`src/rtl/fifo_rd_stream.sv`:
```
// Converts a 1-cycle-latency FIFO read port (re/empty) into a valid/ready stream with burst framing (m_last).
// Latency: 2 cycles from fifo_empty falling to m_valid; sustains one beat per cycle.
// Backpressure: a 2-entry skid buffer absorbs the in-flight read; no read is issued that could overflow it.
// Optional m_parity output is enabled by defining FIFO_RD_STREAM_PARITY_EN.
module fifo_rd_stream #(
    parameter int DATA_W    = 32,
    parameter int BURST_LEN = 8
) (
    input  logic              clk,
    input  logic              rst,
    input  logic              fifo_empty,
    output logic              fifo_re,
    input  logic [DATA_W-1:0] fifo_rd_data,
    output logic              m_valid,
    input  logic              m_ready,
    output logic [DATA_W-1:0] m_data,
    output logic              m_last
`ifdef FIFO_RD_STREAM_PARITY_EN
    ,
    output logic              m_parity
`endif
);

    localparam int BEAT_W = (BURST_LEN > 1) ? $clog2(BURST_LEN) : 1;
    localparam logic [BEAT_W-1:0] LAST_BEAT = BEAT_W'(BURST_LEN - 1);

    logic [1:0]        cnt;
    logic              inflight;
    logic [DATA_W-1:0] buf0;
    logic [DATA_W-1:0] buf1;
    logic [BEAT_W-1:0] beat;

    logic              pop;
    logic [2:0]        occ_next;
    logic [DATA_W-1:0] buf0_nxt;
    logic [DATA_W-1:0] buf1_nxt;

    assign pop      = m_valid & m_ready;
    assign occ_next = {1'b0, cnt} + {2'b00, inflight} - {2'b00, pop};
    assign fifo_re  = !rst & !fifo_empty & (occ_next < 3'd2);

    assign m_valid  = (cnt != 2'd0);
    assign m_data   = buf0;
    assign m_last   = m_valid & (beat == LAST_BEAT);

`ifdef FIFO_RD_STREAM_PARITY_EN
    assign m_parity = m_valid & (^m_data);
`endif

    // occ_next already counts the arriving word, so it lands in slot occ_next-1
    always_comb begin
        buf0_nxt = pop ? buf1 : buf0;
        buf1_nxt = buf1;
        if (inflight) begin
            if (occ_next == 3'd1) begin
                buf0_nxt = fifo_rd_data;
            end else begin
                buf1_nxt = fifo_rd_data;
            end
        end
    end

    always_ff @(posedge clk or posedge rst) begin
        if (rst) begin
            cnt      <= 2'd0;
            inflight <= 1'b0;
            buf0     <= '0;
            buf1     <= '0;
            beat     <= '0;
        end else begin
            cnt      <= occ_next[1:0];
            inflight <= fifo_re;
            buf0     <= buf0_nxt;
            buf1     <= buf1_nxt;
            if (pop) begin
                beat <= (beat == LAST_BEAT) ? '0 : beat + BEAT_W'(1);
            end
        end
    end

endmodule

```
`config.mk`:
```
export PLATFORM = asap7
export DESIGN_NAME = fifo_rd_stream
export DESIGN_NICKNAME = d
export VERILOG_FILES = /design/src/rtl/fifo_rd_stream.sv
export SDC_FILE = /design/constraint.sdc
export NUM_CORES = 1
export LEC_CHECK = 0
export ABC_CLOCK_PERIOD_IN_PS = 180
export BUFFER_PORTS_ARGS = -buffer_cell BUFx2_ASAP7_75t_R
export CAP_MARGIN = 30
export CORE_MARGIN = 1.5
export CORE_UTILIZATION = 45
export CORNER = BC
export CTS_BUF_LIST = BUFx4_ASAP7_75t_R BUFx8_ASAP7_75t_R BUFx16f_ASAP7_75t_R
export DETAILED_ROUTE_END_ITERATION = 10
export MAX_ROUTING_LAYER = M5
export PLACE_DENSITY = 0.69
export SETUP_SLACK_MARGIN = 30.0
export SKIP_LAST_GASP = 1
export SLEW_MARGIN = 20
export SYNTH_ARGS = -nofsm -noshare
export SYNTH_HDL_FRONTEND = slang
export SYNTH_SLANG_ARGS = --single-unit
```
`constraint.sdc`:
```
# times in ps, capacitances in fF
create_clock -name clk -period 180 [get_ports clk]
set_input_delay 9 -clock clk [delete_from_list [all_inputs] [get_ports clk]]
set_output_delay 9 -clock clk [all_outputs]
set_load 3 [all_outputs]
```
Yosys cells after proc, flatten, opt, wreduce, memory -nomap -nowiden
Index checks and enable logic that the tools add are counted.
{ "totals": {"regBits": 70, "inputBits": 36, "output_inout_bits": 35, "word_cells": 24} }
{ "op_classes": {"addsub": 3, "n_lt_le_gt_ge": 1, "eq_ne": 2, "mux": 4, "bitwise_logic": 5, "reduce_logical": 4} }
{ "op_table": {"columns": ["cell", "n"], "rows": [
  ["$mux W32", 3],
  ["$and A1 B1 Y1", 4],
  ["$add A2 B1 Y3", 1],
  ["$add A3 B1 Y3 const B", 1],
  ["$eq A3 B1 Y1 const B", 1],
  ["$eq A3 B3 Y1 const B", 1],
  ["$lt A3 B2 Y1 const B", 1],
  ["$mux W3", 1],
  ["$sub A3 B1 Y3", 1],
  ["$logic_not A1 Y1", 2],
  ["$reduce_and A2 Y1", 1],
  ["$reduce_bool A2 Y1", 1],
  ["$not A1 Y1", 1]
]} }

Depth between registers and ports, before layout
Gate-level depths: netlist of run 1.
{ "logic_depth": {"word_depth": 6, "depth_mapped": 6, "mapped_depth_nobuf": 4} }

Least setup slack after synthesis of run 1
Ideal clock, no wire load.
{ "synth_path": {"path_kind": "register to register", "start": "register cnt[0]", "end": "register buf0[17] (netlist: m_data[17])", "setup_time_ps": 15.3, "t_arrival_ps": 143.5, "t_required_ps": 164.7, "setup_slack_ps": 21.2, "path_stages_with_launch": 6, "n_path_buf": 1, "synth_period_minus_slack_ps": 158.8, "cell_sequence": "DFFASRHQNx1 > AND2x4 > INVx2 > BUFx2 > AO32x1 > OAI22x1"} }
{ "synth_between": {"elab_chain_len": 6, "elab_cells_between_ends": 8, "classes_between": "add/sub (2); eq/ne (1); mux (3); bitwise (1); reduce/logical (1)"} }
{ "synth_lines": {"columns": ["element", "line", "rtl"], "rows": [
  ["from (decl)", "27", "logic [1:0] cnt;"],
  ["from (signal assigned)", "71", "cnt <= occ_next[1:0];"],
  ["$reduce_bool A2 Y1 (*)", "42", "assign m_valid = (cnt != 2'd0);"],
  ["via m_valid", "14", "output logic m_valid,"],
  ["$and A1 B1 Y1 (*)", "38", "assign pop = m_valid & m_ready;"],
  ["$sub A3 B1 Y3", "39", "assign occ_next = {1'b0, cnt} + {2'b00, inflight} - {2'b00, pop};"],
  ["$eq A3 B1 Y1", "55", "if (occ_next == 3'd1) begin"],
  ["$mux W32", "55", null],
  ["$mux W32 (*)", "54", "if (inflight) begin"],
  ["to (signal assigned)", "73", "buf0 <= buf0_nxt;"],
  ["to (decl)", "29", "logic [DATA_W-1:0] buf0;"]
]} }
The timed path passes the listed nets; every way through them passes the cells marked *.
A chain may end at the register's enable or synchronous reset.

Final worst setup path of run 1
{ "layout_path": {"start": "register cnt[0]", "end": "output m_last"} }
{ "layout_between": {"elab_chain_len": 2} }
{ "layout_lines": {"columns": ["element", "line", "rtl"], "rows": [
  ["$reduce_bool A2 Y1", "42", null],
  ["$and A1 B1 Y1", "44", "assign m_last = m_valid & (beat == LAST_BEAT);"],
  ["to (decl)", "17", "output logic m_last"]
]} }
No other way between the ends.

==> results of run 1 <==
[cell usage in the layout, fill, tap and decap left out, drive strengths merged]
cell type / count
AND2: 3
AO21: 1
AO32: 32
AOI21: 33
BUF: 217
DFFASRHQN: 70
INV: 70
NAND2: 1
NOR2: 1
NOR3: 1
OA21: 65
OAI22: 32
OR3: 1
OR4: 3
TIEHI: 70
XNOR2: 3
XOR2: 2
[routing by layer]
metal  wire [um]  GRT usage
M7             0          -
M6             0          -
M5            49     0.0282
M4           138     0.0183
M3           633      0.160
M2           482      0.189
[cell families (layout without fill, tap and decap cells)]
logic type	Yosys count	after routing	share of synthesized area
xor+xnor	5	5	0.0149
compound gates	163	163	0.353
buf+inv	102	287	0.116
flops	70	70	0.493
other cells	1	70	0.000813
simple gates	10	10	0.0217
[power by group through the flow]
stage	sequential (mW)	clock (mW)	combinational, mW
after floorplan	1.22	0	1.33
after global placement	1.23	0	1.56
after detailed placement	1.24	0	1.58
after CTS	1.22	0.408	1.74
after global routing	1.24	0.425	1.81
final	1.22	0.405	1.74
[stage by stage]
stage	total power, mW	instance area (um^2)
5_1_grt	3.47	74.1
3_5_place_dp	2.81	63.2
2_1_floorplan	2.55	57.2
3_3_place_gp	2.79	63.2
6_report	3.37	74.1
4_1_cts	3.37	73.8
[cell type report]
cell class,count,area share
multi-input combinational,178,0.283
inverter,69,0.0415
tap,80,0.0315
clock buffer,15,0.0217
sequential,70,0.358
timing repair buffer,202,0.222
clock inverter,1,0.000788
tie,70,0.0413
[final timing paths]
check	startpoint	end	slack [ps]	cells after the start
setup / recovery	cnt[0]$_DFF_PP0_	m_last	-2	5
hold / removal	fifo_rd_data[16]	buf1[16]$_DFFE_PP0P_	0.6	5
setup reg to reg	cnt[1]$_DFF_PP0_	m_data[25]$_DFF_PP0_	3	5
hold reg to reg	buf1[24]$_DFFE_PP0P_	buf1[24]$_DFFE_PP0P_	48	2
max in group asynchronous	rst	m_data[15]$_DFF_PP0_	106	5
min in group asynchronous	rst	m_data[14]$_DFF_PP0_	7	4
[registers in the layout, summed over array words and instances (netlist names)]
name	flops
inflight	1
cnt	2
m_data	32
buf1	32
beat	3
[cells in the mapped netlist, drive strengths merged]
| library cell | instances |
|---|---|
| AND2 | 3 |
| AO21 | 1 |
| AO32 | 32 |
| AOI21 | 33 |
| BUF | 33 |
| DFFASRHQN | 70 |
| INV | 69 |
| NAND2 | 1 |
| NOR2 | 1 |
| NOR3 | 1 |
| OA21 | 65 |
| OAI22 | 32 |
| OR3 | 1 |
| OR4 | 3 |
| TIEHI | 1 |
| XNOR2 | 3 |
| XOR2 | 2 |
[repair_timing]
item / 4_1_cts / 5_1_grt
gates resized for setup: 21 / 0
setup buffers: 11 / 0
pin swaps: 3 / 1
cloned: 2 / 0
setup endpoints to repair: 70 / 71
endpoints found under the hold margin: 91 / 6
hold buffers: 96 / 4
[worst max-delay path: cells and delay by family, from the launching register on]
| family | cells | cell delay (ps) |
|---|---|---|
| buf+inv | 3 | 41 |
| flops | 1 | 44 |
| simple gates | 2 | 42 |
==> impl_metrics.env, run 1 <==
export IMPL_status="complete, but fails checks"
export IMPL_violations="negative setup slack"
export IMPL_cts_buffers=9
export IMPL_cts_sinks=70
export IMPL_post_route_min_period_ps=182
export IMPL_grt_start_max_net_pins=37
export IMPL_p_leak_nw=34.6
export IMPL_fmax_ghz=5.49
export IMPL_netlist_area_um2=53.8
export IMPL_power_internal_mw=2.15
export IMPL_hold_path_class="in -> reg"
export IMPL_p_sw_mw=1.21
export IMPL_grt_pass1_wl_mm=2.07
export IMPL_finalNonFillerCells=685
export IMPL_seq_area_um2=26.5
export IMPL_clk_path_buf_depth=2
export IMPL_wl_per_cell_um=1.90
export IMPL_yosysSeqAreaShare=0.493
export IMPL_clock_power_share=0.120
export IMPL_synth_seq_cells=70
export IMPL_setup_violations_final=2
export IMPL_cp_cell_sequence="BUFx3 -> AND2x4 -> OR4x1 -> INVx1 -> BUFx3"
export IMPL_io_pins=71
export IMPL_combinationalPowerShare=0.516
export IMPL_rsz0062_at_grt="yes"
export IMPL_detailedPlace_worstSlack_ps=6.99
export IMPL_fillers=631
export IMPL_dr_pass1_iters=3
export IMPL_maxCapViolations=0
export IMPL_power_frac_seq=0.364
export IMPL_syn_to_final_growth_pct=37.7
export IMPL_ys_types=22
export IMPL_grt_overflow_total=0
export IMPL_drc=0
export IMPL_slew_headroom=0.699
export IMPL_cts_htree_levels=3
export IMPL_die_y_um=13.9
export IMPL_multiInputGateArea_um2=20.9
export IMPL_criticalPathCategory="reg -> out"
export IMPL_n_antenna_cell=0
export IMPL_crit_slowest_cell="DFFASRHQNx1"
export IMPL_grt_pass1_vias=4193
export IMPL_skew_ps=2.34
export IMPL_path_clk_slew_ps=15
export IMPL_postLayoutSetupSlackWorst_ps=-2.24
export IMPL_place_inst=556
export IMPL_hold_viol_final=0
export IMPL_io_buffers=70
export IMPL_drtAntennaViolNets=0
export IMPL_powerDensity_nw_per_um2=45400
export IMPL_num_vias=4488
export IMPL_post_route_util=0.629
export IMPL_irDropWorstVdd_uv=17200
export IMPL_routed_via_density=6.55
export IMPL_clock_latency_ps=46
export IMPL_drt_iter0_markers=122
export IMPL_avgSynthCellArea_um2=0.153
export IMPL_arrival_ps=173
export IMPL_grt_total_usage=0.106
export IMPL_cts_tree="built"
export IMPL_core_area_um2=118
export IMPL_fin_tns_setup_ps=-3.43
export IMPL_fin_crit_sh=1.01
export IMPL_critPathMaxFanout=4
export IMPL_start_kind="flop"
export IMPL_critPathRequiredTime_ps=171
export IMPL_critPathCaptureType="primary output"
export IMPL_row_count=40
export IMPL_drv_slew=0
export IMPL_yosysWarnings=1
export IMPL_cpPeakStageDelay_ps=44
export IMPL_yosysTopAreaCell="DFFASRHQNx1"
export IMPL_die_x_um=13.9
export IMPL_drt_wl_total_mm=1.30
export IMPL_initial_core_util=0.456
export IMPL_crit_path_frequent_cell="BUFx3"
export IMPL_tightest_slew_ps=96.4
export IMPL_switching_share=0.361
export IMPL_gp_congestion=0.566
export IMPL_hpwlAfterDp_um=806
export IMPL_synth_top_cell_area_share=0.493
export IMPL_drive_gt1_frac=0.489
export IMPL_final_nets=636
export IMPL_dieArea_um2=194
export IMPL_syn_inst=351
export IMPL_ys_top_cells_by_area="DFFASRHQNx1, OA21x2, OAI22x1"
export IMPL_cts_root_buffer="BUFx4"
export IMPL_holdWs_ps=0.632
No activity file was read; power rests on OpenSTA's default activity.
==> run 2: changes to the inputs <==
Settings changed: TNS_END_PERCENT set to 20.
==> impl_metrics.env, run 2 (synthesis gave the netlist of run 1 again) <==
export IMPL_hold_path_class="in -> async"
export IMPL_mostFrequentLayoutCell="BUFx2"
export IMPL_skew_ps=2.88
export IMPL_arrival_ps=175
export IMPL_maxCapViolations=0
export IMPL_p_sw_mw=1.25
export IMPL_clock_power_share=0.105
export IMPL_die_y_um=13.9
export IMPL_wl_per_cell_um=1.83
export IMPL_critPathMaxFanout=3
export IMPL_hold_viol_final=0
export IMPL_start_kind="flop"
export IMPL_grt_start_max_net_pins=71
export IMPL_power_frac_seq=0.358
export IMPL_clk_path_buf_depth=2
export IMPL_grt_pass1_wl_mm=2.08
export IMPL_io_pins=71
export IMPL_r2r_start="cnt[0]$_DFF_PP0_"
export IMPL_cp_num_buf_inv=2
export IMPL_wl_m4_um=136
export IMPL_startpoint="cnt[0]$_DFF_PP0_"
export IMPL_routed_via_density=6.43
export IMPL_final_cell_area_um2=76.5
export IMPL_criticalPathCategory="reg -> out"
export IMPL_post_route_min_period_ps=184
export IMPL_tightest_slew_ps=111
export IMPL_switching_share=0.365
export IMPL_initial_core_util=0.456
export IMPL_irDropWorstVdd_uv=20700
export IMPL_drc=0
export IMPL_row_count=40
export IMPL_reg2reg_depth=7
export IMPL_fin_tns_setup_ps=-7.91
export IMPL_postLayoutSetupSlackWorst_ps=-4.43
export IMPL_final_cell_mix="BUFx2, DFFASRHQNx1, TIEHIx1"
export IMPL_cp_cell_sequence="BUFx3 -> AO21x1 -> AOI21x1 -> NOR3x1 -> BUFx3"
export IMPL_drt_m2_wl_um=472
export IMPL_crit_slowest_cell="DFFASRHQNx1"
export IMPL_setup_violations_final=2
export IMPL_p_leak_nw=36.5
export IMPL_hpwlAfterDp_um=790
export IMPL_power_internal_mw=2.17
export IMPL_dr_pass1_iters=4
export IMPL_gp_congestion=0.562
export IMPL_crit_path_frequent_cell="BUFx3"
export IMPL_cts_htree_levels=3
export IMPL_cts_tree="built"
export IMPL_grt_overflow_total=0
export IMPL_num_vias=4582
export IMPL_n_antenna_cell=0
export IMPL_critPathCaptureType="primary output"
export IMPL_final_nets=664
export IMPL_critPathRequiredTime_ps=171
export IMPL_drt_iter0_markers=145
export IMPL_status="complete, but fails checks"
export IMPL_path_clk_slew_ps=17
export IMPL_r2r_slack_ps=6
export IMPL_drt_wl_total_mm=1.31
export IMPL_drive_gt1_frac=0.512
export IMPL_cp_depth=5
export IMPL_dpl_cell_area_um2=63.2
export IMPL_crit_family="flip-flops"
export IMPL_combinationalPowerShare=0.536
export IMPL_io_buffers=70
export IMPL_cts_buffers=9
export IMPL_crit_end="fifo_re"
export IMPL_violations="negative setup slack"
export IMPL_syn_to_final_growth_pct=42.3
export IMPL_grt_pass1_vias=4253
export IMPL_die_x_um=13.9
export IMPL_wl_m3_um=642
export IMPL_cts_sinks=70
export IMPL_core_area_um2=118
export IMPL_drv_slew=0
export IMPL_post_route_util=0.650
export IMPL_cts_root_buffer="BUFx4"
export IMPL_fmax_ghz=5.42
export IMPL_dieArea_um2=194
export IMPL_grt_total_usage=0.106
export IMPL_drtAntennaViolNets=0
export IMPL_cpPeakStageDelay_ps=48
export IMPL_regToRegEndpoint="m_data[1]$_DFF_PP0_"
export IMPL_rsz0062_at_grt="yes"
export IMPL_clock_latency_ps=46
export IMPL_slew_headroom=0.653
export IMPL_powerDensity_nw_per_um2=44700
export IMPL_fin_crit_sh=1.02
## run 2: changes by cell type in the layout (fill, tap and decap cells not counted), sizes merged
cell / previous run / this run
BUF: 217 / 241
INV: 70 / 74
## run 2: worst min-delay path by stage
stage / startpoint / cells after the start / slack (ps) / to
2_1_floorplan: fifo_rd_data[30] / 2 / 12 / m_data[30]$_DFF_PP0_
3_3_place_gp: fifo_empty / 2 / 22 / inflight$_DFF_PP0_
3_5_place_dp: fifo_empty / 2 / 22 / inflight$_DFF_PP0_
4_1_cts: rst / 3 / -11 / buf1[8]$_DFFE_PP0P_
5_1_grt: m_ready / 3 / 2 / cnt[1]$_DFF_PP0_
6_report: rst / 5 / 2 / m_data[8]$_DFF_PP0_
## run 2: through the flow
| step | hold slack, ps | cells | total power, mW | setup slack (ps) |
|---|---|---|---|---|
| detailed placement | 21.6 | 557 | 2.81 | 3.21 |
| finish | 1.69 | 713 | 3.42 | -4.43 |
| CTS | -11.1 | 702 | 3.38 | -6.62 |
| global placement | 21.9 | 557 | 2.79 | 6.56 |
| global route | 1.85 | 713 | 3.52 | -11.2 |
| floorplan | 12.0 | 420 | 2.55 | 27.6 |
## run 2: area by class of cell
class | count | area (um^2)
well taps | 80 | 2.33
fillers | 589 | 41.3
inverters | 69 | 3.09
clock buffers | 11 | 1.12
flip-flops and latches | 70 | 26.5
clock inverters | 5 | 0.306
multi-input cells | 178 | 21.0
tie cells | 70 | 3.06
repair buffers | 230 | 19.1
## run 2: repair_timing
item,in CTS,in global routing
endpoints found under the setup margin,72,71
pin swaps,9,9
cloned,2,0
endpoints found under the hold margin,135,57
setup buffers,9,6
hold buffers,118,5
resized for setup,29,9
## run 2: power by group through the flow
stage                     combinational (mW)  sequential (mW)  clock (mW)
final                                   1.83             1.22       0.361
after global routing                    1.90             1.24       0.380
after CTS                               1.79             1.22       0.363
after detailed placement                1.57             1.24           0
after global placement                  1.55             1.24           0
after floorplan                         1.33             1.22           0
## run 2: tightest hold or removal path, stage by stage
cell and delay (ps):
BUFx2 12, INVx2 4, BUFx2 11, BUFx2 13
BUFx6f 21
## run 2: routing by layer
metal	share of wire	vias to the layer above	global-route usage
M1	-	1704	-
M2	0.36	2476	0.186
M3	0.49	352	0.162
M4	0.10	50	0.0191
M5	0.041	0	0.0307
M6	0	0	-
M7	0	-	-
